===== config.mk =====
export PLATFORM = ihp-sg13g2
export DESIGN_NAME = program_loader
export DESIGN_NICKNAME = d
export VERILOG_FILES = /design/src/rtl/program_loader_pkg.sv /design/src/rtl/program_loader.sv
export SDC_FILE = /design/constraint.sdc
export NUM_CORES = 1
export LEC_CHECK = 0
export BUFFER_PORTS_ARGS = -buffer_cell sg13g2_buf_2
export CORE_MARGIN = 20
export CORE_UTILIZATION = 30
export CTS_CLUSTER_SIZE = 4
export DETAILED_ROUTE_END_ITERATION = 6
export GPL_TIMING_DRIVEN = 0
export SYNTH_ARGS = -nofsm -noshare
export SYNTH_HDL_FRONTEND = slang
export SYNTH_SLANG_ARGS = --single-unit

===== constraint.sdc =====
create_clock -name main_clk -period 1.3 [get_ports main_clk]
set_input_delay 0.26 -clock main_clk [delete_from_list [all_inputs] [get_ports main_clk]]
set_output_delay 0.26 -clock main_clk [all_outputs]
set_load 0.05 [all_outputs]

===== src/rtl/program_loader_pkg.sv =====
// Shared constants for the program loader: default widths, memory size and FSM encodings.
// Also imported by the data-path RAM so that its depth and the loader address range agree.
package program_loader_pkg;
  localparam int LDR_ADDR_WIDTH = 9;
  localparam int LDR_DATA_WIDTH = 8;
  localparam int LDR_START_ADDR = 0;
  localparam int LDR_MEM_BYTES  = 1 << LDR_ADDR_WIDTH;

  localparam logic [1:0] ST_LOAD  = 2'd0;
  localparam logic [1:0] ST_DONE  = 2'd1;
  localparam logic [1:0] ST_ERROR = 2'd2;
endpackage


===== src/rtl/program_loader.sv =====
// Streams program bytes into the data-path RAM; write port is registered (1 cycle after accept).
// Backpressure: in_ready is high only while loading; it drops once the load finishes or overflows.
module program_loader
  import program_loader_pkg::*;
#(
  parameter int ADDR_WIDTH = LDR_ADDR_WIDTH,
  parameter int DATA_WIDTH = LDR_DATA_WIDTH,
  parameter int START_ADDR = LDR_START_ADDR
) (
  input  logic                  main_clk,
  input  logic                  reset,
  input  logic                  reload,
  input  logic                  in_valid,
  input  logic [DATA_WIDTH-1:0] in_data,
  input  logic                  in_last,
  output logic                  in_ready,
  output logic                  mem_we,
  output logic [ADDR_WIDTH-1:0] mem_addr,
  output logic [DATA_WIDTH-1:0] mem_data,
  output logic                  cpu_reset,
  output logic                  done,
  output logic                  overflow_err,
  output logic [ADDR_WIDTH:0]   byte_count
);
  localparam logic [ADDR_WIDTH-1:0] START_PTR = ADDR_WIDTH'(START_ADDR);
  localparam logic [ADDR_WIDTH-1:0] LAST_PTR  = '1;

  logic [1:0]            state_q, state_d;
  logic [ADDR_WIDTH-1:0] ptr_q, ptr_d;
  logic [ADDR_WIDTH:0]   cnt_q, cnt_d;
  logic                  we_q, we_d;
  logic [ADDR_WIDTH-1:0] addr_q, addr_d;
  logic [DATA_WIDTH-1:0] data_q, data_d;
  logic                  cpu_rst_q, cpu_rst_d;
  logic                  xfer;

  assign in_ready = (state_q == ST_LOAD);
  assign xfer     = in_valid & in_ready;

  always_comb begin
    state_d = state_q;
    ptr_d   = ptr_q;
    cnt_d   = cnt_q;
    we_d    = 1'b0;
    addr_d  = addr_q;
    data_d  = data_q;
    case (state_q)
      ST_LOAD: begin
        if (xfer) begin
          we_d   = 1'b1;
          addr_d = ptr_q;
          data_d = in_data;
          cnt_d  = cnt_q + 1'b1;
          // The pointer saturates at the top of memory rather than wrapping onto the program start.
          if (ptr_q != LAST_PTR) ptr_d = ptr_q + 1'b1;
          if (in_last) state_d = ST_DONE;
          else if (ptr_q == LAST_PTR) state_d = ST_ERROR;
        end
      end
      ST_DONE, ST_ERROR: begin
        if (reload) begin
          state_d = ST_LOAD;
          ptr_d   = START_PTR;
          cnt_d   = '0;
        end
      end
      default: state_d = ST_LOAD;
    endcase
    // Released one cycle into DONE so the final registered write lands before the CPU runs.
    cpu_rst_d = !((state_q == ST_DONE) && !reload);
  end

  always_ff @(posedge main_clk or posedge reset) begin
    if (reset) begin
      state_q   <= ST_LOAD;
      ptr_q     <= START_PTR;
      cnt_q     <= '0;
      we_q      <= 1'b0;
      addr_q    <= START_PTR;
      data_q    <= '0;
      cpu_rst_q <= 1'b1;
    end else begin
      state_q   <= state_d;
      ptr_q     <= ptr_d;
      cnt_q     <= cnt_d;
      we_q      <= we_d;
      addr_q    <= addr_d;
      data_q    <= data_d;
      cpu_rst_q <= cpu_rst_d;
    end
  end

  assign mem_we       = we_q;
  assign mem_addr     = addr_q;
  assign mem_data     = data_q;
  assign cpu_reset    = cpu_rst_q;
  assign done         = (state_q == ST_DONE);
  assign overflow_err = (state_q == ST_ERROR);
  assign byte_count   = cnt_q;
endmodule


Word level (Yosys, flattened, before mapping)
Index checks and enable logic that the tools add are counted.
{"block": "word_totals", "register_bits": 40, "in_bits": 13, "output_inout_bits": 32, "elab_cells": 42}
{"block": "op_classes", "addsub": 2, "n_eq_ne": 8, "mux": 14, "n_bitwise": 1, "reduce_logical": 10}
{"op": "9-bit two-way mux", "n": 3}
{"op": "10-bit two-way mux", "n": 2}
{"op": "10-bit case mux with 2 select lines", "n": 1}
{"op": "9-bit case mux with 2 select lines", "n": 1}
{"op": "10-bit by 1-bit adder with 10-bit output (second input constant)", "n": 1}
{"op": "9-bit by 1-bit adder with 9-bit output (second input constant)", "n": 1}
{"op": "9-bit == test (second input constant)", "n": 1}
{"op": "9-bit != test (second input constant)", "n": 1}
{"op": "2-bit two-way mux", "n": 4}
{"op": "3-bit AND reduction", "n": 2}
{"op": "2-bit by 1-bit != test with 1-bit output (second input constant)", "n": 2}
{"op": "2-bit case mux with 2 select lines", "n": 1}
{"op": "4-bit AND reduction", "n": 1}
{"op": "3-bit by 2-bit != test with 1-bit output (second input constant)", "n": 1}
{"op": "2-bit by 1-bit == test with 1-bit output (second input constant)", "n": 1}
{"op": "2-bit == test (second input constant)", "n": 1}
{"op": "1-bit zero test", "n": 2}
{"op": "2-bit zero test", "n": 1}
{"op": "1-bit two-way mux", "n": 2}
{"op": "2-bit != test (second input constant)", "n": 1}
{"op": "2-bit AND reduction", "n": 1}
{"op": "2-bit nonzero test", "n": 1}
{"op": "2-bit OR reduction", "n": 1}
{"op": "1-bit bitwise AND", "n": 1}
{"op": "1-bit logical AND", "n": 1}

Depth between registers and ports, before layout
Gate-level depths: netlist of run 1.
{"block": "depth", "depth_word": 5, "mapped_depth": 9, "ltp_nobuf": 6}

Least setup slack after synthesis of run 1
OpenSTA, ideal clock, no wires.
{"block": "synth_path", "kind": "register -> register", "startpoint": "reg state_q[0]", "endpoint": "reg cnt_q[9], in the netlist byte_count[9]", "setup_time_ns": 0.122, "t_arrival_ns": 1.119, "required_time_ns": 1.178, "path_slack_ns": 0.059, "path_stages_with_launch": 6, "path_buffers": 1, "period_less_slack_ns": 1.241, "path_cell_list": "dfrbpq_1 -> nor2b_2 -> a22oi_1 -> buf_2 -> nor4_1 -> mux2_1"}
{"block": "synth_via", "elab_chain_len": 4, "word_cells_on_any_way": 10, "cone_classes": "4 x eq/ne; 1 x mux; 1 x bitwise; 4 x reduce/logical"}
{"item": "from (decl)", "line": "program_loader.sv:28", "text": "logic [1:0] state_q, state_d;"}
{"item": "from (signal assigned)", "line": "program_loader.sv:83", "text": "state_q <= state_d;"}
{"item": "2-bit by 1-bit == test with 1-bit output *"}
{"item": "net done", "line": "program_loader.sv:21", "text": "output logic done,"}
{"item": "2-bit OR reduction *", "line": "program_loader.sv:47", "text": "case (state_q)"}
{"item": "2-bit != test (no source line) / 2-bit nonzero test (equally long branches)"}
{"item": "3-bit AND reduction (no source line)"}
{"item": "to (signal assigned)", "line": "program_loader.sv:85", "text": "cnt_q <= cnt_d;"}
{"item": "to (decl)", "line": "program_loader.sv:30", "text": "logic [ADDR_WIDTH:0] cnt_q, cnt_d;"}
The timed path passes the listed nets; every way through them passes the cells marked *.
A chain may end at the register's enable or synchronous reset.

Worst setup path in the final report of run 1
{"block": "layout_path", "startpoint": "reg state_q[1]", "endpoint": "reg cnt_q[9], in the netlist byte_count[9]"}
{"block": "layout_via", "elab_chain_len": 4, "word_cells_on_any_way": 10, "cone_classes": "4 x eq/ne; 1 x mux; 1 x bitwise; 4 x reduce/logical"}
{"item": "2-bit by 1-bit == test with 1-bit output, or another cell as far along", "line": "program_loader.sv:47"}
{"item": "2-bit OR reduction / 1-bit bitwise AND (equally long branches)", "line": "program_loader.sv:47, program_loader.sv:38"}
{"item": "2-bit != test (no source line), or another cell as far along"}
{"item": "3-bit AND reduction (no source line)"}
Parallel ways exist; a longest one is shown, timed or not.

==> key figures, run 1 <==
Status
  • Status: complete, no violations

Clock tree
  • Clock tree buffer depth: 2
  • Setup bufs post-CTS: 0
  • CTS root buf: buf_4
  • Num Clock Sinks: 40
  • H-tree depth: 3
  • Hold_buf cts: 0
  • CTS tree: built
  • TritonCTS Buffers: 9
  • Clock latency on the worst-skew pair: 0.23 ns
  • Clock transition at path regs: 0.04 ns

Power and ir drop
  • Leakage: 471 nW
  • PwrDens: 769 nW/um2
  • Pwr Total: 3.25 mW
  • Peak supply drop: 0.00508 V

Critical path
  • Critical Path Sink Type: flop
  • Reg2Reg Depth: 7
  • Slowest library cell on the worst path: nor4_1
  • Worst EP arrival: about 1.4 ns
  • R2r startpoint: state_q[1]
  • WP buf/inv: 3
  • Worst reg-to-reg setup slack: 0.05 ns
  • Worst EP required: 1.41 ns
  • Startpoint Class: flop
  • Crit Path Class: flop to flop
  • Critical path fanouts, max: 8
  • Crit-path leading delay family: buffers and inverters
  • R2R Path End: byte_count[9]
  • CP cell instances: buf_8 -> mux2_2 -> a22oi_1 -> buf_2 -> buf_1 -> nor4_1 -> mux2_1
  • Max stage delay on crit path: ~0.2 ns

Logic synthesis
  • Top-area cell type share of the netlist area: 0.550
  • Syn Nets: 201
  • Simple-Gate Fraction of Synth Area: 0.203
  • Area leader, netlist: dfrbpq_1
  • Seq cells post-synth: 40
  • Sequential area share after synthesis: 0.550
  • Most frequent cell after synthesis: dfrbpq_1
  • Post-synthesis mux area share: 0.113
  • Primary FF master, synth: dfrbpq_1
  • Top post-synthesis cells by count: dfrbpq_1, mux2_1, nand2_1, nor2_1, o21ai_1
  • Post-Syn Area: approximately 3600 um2
  • Complex-gate fraction of the synthesized area: 0.0622
  • Post-synth cell types: 32
  • Largest family of logic cells by synthesized area: simple AND/OR/NAND/NOR gates
  • Area contributors post-synth: dfrbpq_1, mux2_1, nand2_1
  • XOR/XNOR Fraction of Synth Area: 0.0122
  • Average cell area after synthesis: around 19 um2
  • Mapped Cells: 188
  • Synth warn: 1

STA
  • Final setup viols: 0
  • Fin crit period: 1.25 ns
  • Slew of the pin with the lowest slew margin: 0.304 ns
  • Maximum clock rate: 800 MHz
  • Slew Limit Fails: 0
  • Relative slew slack: 0.879
  • Fin Setup TNS: 0 ns
  • Fin crit share: 0.962
  • Pins over their fanout limit: 0
  • Final WS setup: between 0.04 and 0.05 ns
  • RSZ-0062 raised after global routing: false
  • Max Clock Skew: approximately 0.0045 ns
  • Final hold vios: 0

Final layout
  • Share of layout cells above drive strength 1: 0.278
  • Register area: 1960 um2
  • NumNets Final: 270
  • Antenna diodes: 0
  • Number of fill cells: about 740
  • Multi-input logic area: 1400 um2
  • Layout area overhead: 18.8%
  • Final std cells w/o fill: 255

Placement
  • DP Worst Slack: -0.202 ns
  • GP Congestion: 0.501
  • Dpl cells: 246
  • # port buffers: 44
  • Final HPWL DP: 5360 um

Route
  • First-pass iteration count of the detailed router: 4
  • Vias: 1527
  • DRC Markers: 0
  • Drt initial violations: 44
  • Routed WL per cell: 27.6 um
  • Via density: 5.99
  • WL final: about 7000 um
  • Antenna viol nets, final: 0

Floorplanning
  • Die H: 149 um
  • Die width: roughly 150 um
  • Die footprint: 22200 um2
  • Row count: 28
  • Initial core utilization: 0.310
  • CORE AREA: 11500 um2
  • IO Pins: 45
  • Tapcells: 0

Min path
  • Hold_sp: reload
  • Hold Path Cell Cnt: 2
  • Hold/Removal Path Class: input pin to flop
  • WHS Endpoint: cpu_reset

GRT
  • Initial antenna violation count: 0
  • Total gr overflow: 0
  • GRT Util Overall: 0.0452
  • Vias in the first global route: 1595
  • First-pass GRT wire length: 10700 um
  • Most Crowded Layer GR: Metal2
  • Grt Metal2 use: 0.115
  • Pin count of the biggest net entering global routing: 9
  • Metal4 global-route usage: 0
  • GRT Metal3 Usage: 0.0713

Job
  • Number of max-cap violations: 0
through the flow:
stage	hold slack [ns]	instance area [um2]	util
after floorplan	0.304	3560	-
after global placement	0.273	3960	0.345
after detailed placement	0.278	4060	0.354
after CTS	0.193	4210	0.366
after global routing	0.188	4230	0.368
final	0.202	4230	0.368
how the worst max path moves through the flow:
stage	slack [ns]	from	endpoint	cells past startpoint
finish	0.05	state_q[1]	byte_count[9]	7
floorplan	0.06	state_q[0]	byte_count[9]	5
global route	0.01	state_q[1]	byte_count[9]	7
global placement	-0.21	reset	mem_data[1]	2
CTS	0.04	state_q[1]	mem_data[3]	10
detailed placement	-0.20	state_q[0]	mem_data[3]	9
flip-flops by register name (all words and copies together), names as in the netlist:
signal,count
byte_count,10
cpu_reset,1
mem_addr,9
mem_data,8
mem_we,1
ptr_q,9
state_q,2
metal layers:
| layer | wire length, um | part of all wire |
|---|---|---|
| Metal5 | 0 | 0 |
| Metal2 | 3700 | 0.53 |
| Metal3 | 3260 | 0.46 |
| Metal4 | 85 | 0.012 |
layout make-up:
class / instances / area share
clock buffers: 9 / 0.0309
repair buffers: 58 / 0.124
flip-flops and latches: 40 / 0.464
inverters: 13 / 0.0185
plain buffers: 10 / 0.0318
multi-input cells: 125 / 0.331
report_power, final:
part           total (mW)  switching [mW]  internal, mW
combinational       0.690           0.441         0.249
clock               0.526           0.272         0.253
sequential           2.03           0.113          1.92
total                3.25           0.826          2.42
cells in the final DEF (no fill, tap or decap), types with 2 or more instances in the layout:
master / synthesis / final
buf_8: 3 / 4
nor4_1: 8 / 7
nor2b_1: 7 / 7
buf_2: 3 / 47
mux2_1: 21 / 21
nor2_1: 12 / 12
buf_1: 3 / 15
nor3_1: 5 / 5
o21ai_1: 12 / 12
xor2_1: 2 / 2
a21o_1: 4 / 4
dfrbpq_1: 40 / 39
nand3b_1: 4 / 4
nand2_1: 15 / 15
nand3_1: 11 / 11
or2_1: 2 / 2
buf_4: 1 / 11
inv_1: 11 / 11
nand4_1: 7 / 7
a21oi_1: 4 / 4
nor2b_2: 2 / 2
cell families (layout without fill, tap and decap cells):
logic type                after synthesis  after routing
AOI/OAI and AO/OA                      22             22
xor gates and xnor gates                3              3
DFF                                    40             40
and+or+nand+nor                        78             78
muxes                                  22             22
buffers and inverters                  23             90
timing repair:
action	CTS	global route
endpoints found under the setup margin	8	7
pin swaps	0	0
gates resized for setup	5	2
(Power assumes the default switching activity.)
==> run 2, diff against run 1 <==
--- a/config.mk
+++ b/config.mk
@@ -11,6 +11,7 @@
 export CTS_CLUSTER_SIZE = 4
 export DETAILED_ROUTE_END_ITERATION = 6
 export GPL_TIMING_DRIVEN = 0
+export SETUP_SLACK_MARGIN = 0.15
 export SYNTH_ARGS = -nofsm -noshare
 export SYNTH_HDL_FRONTEND = slang
 export SYNTH_SLANG_ARGS = --single-unit
==> run 2 against run 1 <==
Die area is the same. Critical endpoint is now ptr_q[8]. Non-clock buffer count grew 13. Cell area grew 8.7%. Hold slack gained 0.019 ns. Sequential power is essentially flat. Routed wire length grew 9.2%. Critical path depth shrank 3. Highest routed layer unchanged. Sequential share of layout area shrank 3.7 points. First-iteration DRC count grew 98%.
==> key figures, run 2 (synthesis results as in run 1) <==
Route
  • Via density: 5.93 (-1.0%)
  • Routed WL per cell: 28.0 um (+1.3%)
  • Drt initial violations: 87 (+98%)
  • WL final: 7690 um (+9.2%)
  • Antenna viol nets, final: 0 (unchanged)
  • Vias: 1630 (+6.7%)
  • First-pass iteration count of the detailed router: 4 (unchanged)
  • DRC Markers: 0 (unchanged)

Final layout
  • Most common cell after layout, fill and taps aside: buf_2
  • NumNets Final: 283 (+4.8%)
  • Register area: 1960 um2 (unchanged)
  • Multi-input logic area: 1430 um2 (+2.1%)
  • Layout area overhead: 29.1%
  • Max FFs per register: 10 (unchanged)
  • Number of fill cells: 726 (-2.4%)
  • Antenna diodes: 0 (unchanged)
  • Commonest non-fill, non-tap cells in the layout: buf_2, dfrbpq_1, buf_1
  • Share of layout cells above drive strength 1: 0.305 (+0.0270)

GRT
  • Most Crowded Layer GR: Metal2
  • Pin count of the biggest net entering global routing: 9 (unchanged)
  • GRT Metal3 Usage: 0.0765 (+0.00513)
  • First-pass GRT wire length: 11200 um (+4.2%)
  • Initial antenna violation count: 0 (unchanged)
  • Grt Metal2 use: 0.113 (-0.00169)
  • Total gr overflow: 0 (unchanged)
  • GRT Util Overall: 0.0463 (+0.00110)
  • Vias in the first global route: 1693 (+6.1%)
  • Metal4 global-route usage: 0 (unchanged)

Floorplanning
  • Tapcells: 0 (unchanged)
  • Row count: 28 (unchanged)
  • Die H: 149 um (unchanged)
  • CORE AREA: 11500 um2 (unchanged)
  • Die width: 149 um (unchanged)
  • Initial core utilization: 0.310 (unchanged)
  • IO Pins: 45 (unchanged)
  • Die footprint: 22200 um2 (unchanged)

Power and ir drop
  • Sequential power share: 0.598 (-0.028)
  • Combinational power share: 0.223 (+0.011)
  • Sw Ratio: 0.255 (+0.00147)
  • Clk pwr share: 0.179 (+0.017)
  • PwrDens: 741 nW/um2 (-3.7%)
  • P_sw: 869 uW (+5.3%)
  • Int Power: 2.53 mW (+4.5%)
  • Pwr Total: 3.40 mW (+4.7%)
  • Leakage: 457 nW (-3.0%)
  • Peak supply drop: 0.00770 V (+52%)

Clock tree
  • CTS tree: built
  • CTS root buf: buf_4
  • Clock transition at path regs: 0.05 ns (about the same)
  • TritonCTS Buffers: 9 (unchanged)
  • H-tree depth: 3 (unchanged)
  • Hold_buf cts: 0 (unchanged)
  • Clock tree buffer depth: 2 (unchanged)
  • Clock latency on the worst-skew pair: 0.23 ns (about the same)
  • Num Clock Sinks: 40 (unchanged)

Placement
  • Final HPWL DP: 5470 um (+1.9%)
  • GP Congestion: 0.502 (+0.34%)
  • DP Worst Slack: -0.215 ns (-0.0131 ns)
  • # port buffers: 44 (unchanged)

STA
  • Maximum clock rate: 846 MHz (+5.8%)
  • Slew Limit Fails: 0 (unchanged)
  • Fin crit share: 0.909 (-0.0527)
  • Fin crit period: 1.18 ns (-0.0686 ns)
  • Final hold vios: 0 (unchanged)
  • Fin Setup TNS: 0 ns (unchanged)
  • Final WS setup: 0.118 ns (+0.0686 ns)
  • Pins over their fanout limit: 0 (unchanged)
  • Final setup viols: 0 (unchanged)
  • RSZ-0062 raised after global routing: true
  • Slew of the pin with the lowest slew margin: 0.375 ns (+0.0704 ns)
  • Relative slew slack: 0.851 (-0.0281)
  • Max Clock Skew: 0.00752 ns (+0.00303 ns)

Critical path
  • Slowest library cell on the worst path: nor4_1
  • Critical Path Sink Type: flop
  • Worst Setup SP: ptr_q[0]
  • Worst EP arrival: 1.29 ns (-0.07 ns)
  • Crit Path Class: flop to flop
  • Worst reg-to-reg setup slack: 0.12 ns (+0.07 ns)
  • Max stage delay on crit path: 0.37 ns (+0.17 ns)
  • CP endpoint: ptr_q[8]
  • Worst EP required: 1.40 ns (about the same)
  • R2R Path End: ptr_q[8]
  • Startpoint Class: flop
  • CP cell instances: nand4_1 -> nor4_1 -> a221oi_1 -> o21ai_1
  • Critical path fanouts, max: 6 (-2)
  • Reg2Reg Depth: 4 (-3)
  • R2r startpoint: ptr_q[0]

Job
  • Number of max-cap violations: 0 (unchanged)

Status
  • Status: complete, no violations

Min path
  • Hold/Removal Path Class: input pin to flop
-- run 2: final cells by class --
type,instances,share of cell area
Sequential cell,40,0.427
Multi-Input combinational cell,125,0.311
Timing Repair Buffer,71,0.160
Buffer,10,0.0399
Clock buffer,16,0.0395
Inverter,13,0.0233
-- run 2: worst max-delay path: cells and delay by family (launching register included) --
family	cells	cell delay [ns]
flops	1	0.24
compound gates	2	0.21
simple gates	2	0.60
-- run 2: worst min path at each step --
stage	from	to	cells after the start
after CTS	reload	cpu_reset	2
after global placement	mem_addr[8]	mem_addr[8]	2
after detailed placement	mem_addr[6]	mem_addr[6]	2
final	reload	cpu_reset	2
after floorplan	state_q[0]	state_q[1]	1
after global routing	in_data[5]	mem_data[5]	2
-- run 2: repair_timing --
| action | 4_1_cts | 5_1_grt |
|---|---|---|
| pin swaps | 4 | 3 |
| endpoints found under the setup margin | 32 | 25 |
| setup buffers | 5 | 9 |
| resized for setup | 15 | 13 |
-- run 2: power by group through the flow --
stage | clock, mW | sequential [mW] | combinational (mW)
2_1_floorplan | 0 | 2.26 | 0.255
3_3_place_gp | 0 | 2.05 | 0.677
3_5_place_dp | 0 | 2.06 | 0.697
4_1_cts | 0.623 | 2.04 | 0.730
5_1_grt | 0.670 | 2.06 | 0.811
6_report | 0.608 | 2.04 | 0.760
-- run 2: layer usage --
layer	routed length [um]	part of all wire
Metal2	3980	0.52
Metal4	236	0.031
Metal3	3470	0.45
Metal5	0	0
-- run 2: stage by stage --
| stage | instance area [um2] | std cells | utilization | hold WS (ns) |
|---|---|---|---|---|
| after detailed placement | 4090 | 245 | 0.356 | 0.276 |
| final | 4590 | 275 | 0.400 | 0.221 |
| after global placement | 4000 | 232 | 0.348 | 0.273 |
| after floorplan | 3600 | 188 | - | 0.270 |
| after CTS | 4400 | 266 | 0.383 | 0.208 |
| after global routing | 4590 | 275 | 0.400 | 0.205 |
==> run 3, diff against run 2 <==
--- a/config.mk
+++ b/config.mk
@@ -10,8 +10,7 @@
 export CORE_UTILIZATION = 30
 export CTS_CLUSTER_SIZE = 4
 export DETAILED_ROUTE_END_ITERATION = 6
-export GPL_TIMING_DRIVEN = 0
-export SETUP_SLACK_MARGIN = 0.15
+export SETUP_SLACK_MARGIN = 0.1
 export SYNTH_ARGS = -nofsm -noshare
 export SYNTH_HDL_FRONTEND = slang
 export SYNTH_SLANG_ARGS = --single-unit
==> run 3 against run 2 <==
Via count decreased by 3.4%. Fmax decreased by 2.2%. Critical path depth unchanged. Total power decreased by 1.6%. Hold slack got worse by 0.013 ns. Routed wire length decreased by 7.4%. First-iteration DRC count decreased by 1.1%. Global-route usage decreased by 0.16 points. Clock-buffer cell count unchanged. Largest power group unchanged. Highest routed layer is now Metal5.
==> key figures, run 3 (synthesis results as in run 1) <==
Status
  • Status: complete, no violations

Floorplanning
  • Initial core utilization: 0.310 (unchanged)
  • Die width: 149 um (unchanged)
  • Die H: 149 um (unchanged)
  • Die footprint: 22200 um2 (unchanged)
  • CORE AREA: 11500 um2 (unchanged)
  • Row count: 28 (unchanged)
  • IO Pins: 45 (unchanged)
  • Tapcells: 0 (unchanged)

Route
  • Via density: 5.99 (+1.0%)
  • Routed WL per cell: 27.1 um (-3.2%)
  • Drt initial violations: 86 (-1.1%)
  • DRC Markers: 0 (unchanged)
  • Antenna viol nets, final: 0 (unchanged)
  • WL final: 7120 um (-7.4%)
  • First-pass iteration count of the detailed router: 4 (unchanged)
  • Vias: 1575 (-3.4%)

Critical path
  • Worst EP required: 1.40 ns (about the same)
  • Crit-path leading delay family: simple AND/OR/NAND/NOR gates
  • Startpoint Class: flop
  • CP cell instances: nand4_1 -> nor4_1 -> a221oi_1 -> o21ai_1
  • Critical Path Sink Type: flop
  • Worst EP arrival: 1.31 ns (+0.02 ns)
  • Critical path fanouts, max: 7 (+1)
  • WP buf/inv: 0 (unchanged)
  • Slowest library cell on the worst path: nor4_1
  • Crit Path Class: flop to flop
  • Max stage delay on crit path: 0.37 ns (about the same)

Final layout
  • Finished Cell Area: 4340 um2 (-5.6%)
  • Register area: 1960 um2 (about the same)
  • Max FFs per register: 10 (unchanged)
  • Most common cell after layout, fill and taps aside: buf_2
  • Layout area overhead: 21.8%
  • Final std cells w/o fill: 263 (-4.4%)
  • NumNets Final: 271 (-4.2%)
  • Commonest non-fill, non-tap cells in the layout: buf_2, dfrbpq_1, mux2_1
  • Multi-input logic area: 1410 um2 (-1.0%)
  • Final design utilization: 0.378 (-0.0224)
  • Antenna diodes: 0 (unchanged)
  • Share of layout cells above drive strength 1: 0.297 (-0.00888)
  • Number of fill cells: 739 (+1.8%)

GRT
  • First-pass GRT wire length: 10800 um (-3.7%)
  • Pin count of the biggest net entering global routing: 9 (unchanged)
  • GRT Util Overall: 0.0448 (-0.00156)
  • Initial antenna violation count: 0 (unchanged)
  • Vias in the first global route: 1637 (-3.3%)
  • Grt Metal2 use: 0.106 (-0.00655)
  • Total gr overflow: 0 (unchanged)
  • GRT Metal3 Usage: 0.0760 (-0.000481)
  • Metal4 global-route usage: 0 (unchanged)
  • Most Crowded Layer GR: Metal2

Clock tree
  • Num Clock Sinks: 40 (unchanged)
  • CTS root buf: buf_4
  • CTS tree: built
  • H-tree depth: 3 (unchanged)
  • Clock transition at path regs: 0.04 ns (about the same)
  • TritonCTS Buffers: 9 (unchanged)
  • Clock tree buffer depth: 2 (unchanged)
  • Clock latency on the worst-skew pair: 0.23 ns (about the same)

STA
  • Slew Limit Fails: 0 (unchanged)
  • Pins over their fanout limit: 0 (unchanged)
  • Final setup viols: 0 (unchanged)
  • Slew of the pin with the lowest slew margin: 0.357 ns (-0.0180 ns)
  • Final hold vios: 0 (unchanged)
  • Fin crit share: 0.930 (+0.0208)
  • RSZ-0062 raised after global routing: false
  • Maximum clock rate: 827 MHz (-2.2%)
  • Relative slew slack: 0.858 (+0.00717)
  • Hold slack: 0.208 ns (-0.0131 ns)
  • Fin crit period: 1.21 ns (+0.0271 ns)
  • Final WS setup: 0.0913 ns (-0.0271 ns)
  • Max Clock Skew: 0.00460 ns (-0.00293 ns)
  • Fin Setup TNS: 0 ns (unchanged)

Power and ir drop
  • Pwr Total: 3.35 mW (-1.6%)
  • Peak supply drop: 0.00649 V (-16%)
  • Leakage: 467 nW (+2.3%)
  • PwrDens: 772 nW/um2 (+4.2%)

Min path
  • Hold/Removal Path Class: input pin to flop

Placement
  • DP Worst Slack: 0.0935 ns (+0.309 ns)
  • Placed cell areas: 4080 um2 (-0.35%)
  • Final HPWL DP: 5310 um (-2.9%)
  • # port buffers: 44 (unchanged)
  • Dpl cells: 242 (-1.2%)
  • GP Congestion: 0.505 (+0.48%)

Job
  • Number of max-cap violations: 0 (unchanged)
==> run 3: cell types whose count changed in the layout (fill, tap and decap cells not counted) <==
cell	previous run	this run
buf_1	27	19
buf_16	3	0
buf_2	48	46
buf_4	13	16
buf_8	6	4
dfrbpq_1	39	38
dfrbpq_2	1	2
inv_1	10	11
inv_16	1	0
nor3_1	3	5
nor3_2	3	1
==> run 3: final timing paths <==
| path | slack (ns) | endpoint | start | cells past startpoint |
|---|---|---|---|---|
| hold / removal | 0.21 | cpu_reset | reload | 2 |
| max in group asynchronous | 0.57 | byte_count[5] | reset | 3 |
| hold reg to reg | 0.29 | mem_addr[8] | mem_addr[8] | 2 |
| min in group asynchronous | 0.41 | mem_addr[1] | reset | 2 |
| setup reg to reg | 0.09 | ptr_q[8] | ptr_q[1] | 4 |
| setup / recovery | 0.09 | ptr_q[8] | ptr_q[1] | 4 |
==> run 3: metal layers <==
metal | share of wire | vias to the layer above | routed length [um]
Metal5 | 0.0031 | - | 22
Metal4 | 0.035 | 2 | 249
Metal3 | 0.45 | 46 | 3210
Metal2 | 0.51 | 696 | 3630
Metal1 | - | 831 | -
==> run 3: power by group <==
part,switching (mW),internal (mW)
Sequential,0.102,1.92
Combinational,0.456,0.260
Clock,0.292,0.314
Total,0.850,2.50
==> run 3: final cells by class <==
class                   instances  area share
flip-flops and latches         40       0.453
inverters                      13      0.0180
repair buffers                 69       0.162
clock buffers                  16      0.0418
multi-input cells             125       0.326
==> run 3: worst reg2reg max path, stage by stage (launching register included) <==
cell,delay [ns]
dfrbpq_1,0.25
nand4_1,0.26
nor4_1,0.37
a221oi_1,0.10
o21ai_1,0.09
==> run 3: what timing repair did <==
| item | in CTS | in global routing |
|---|---|---|
| setup buffers | 0 | 5 |
| hold buffers | 0 | 0 |
| resized for setup | 0 | 3 |
| setup endpoints to repair | 0 | 18 |
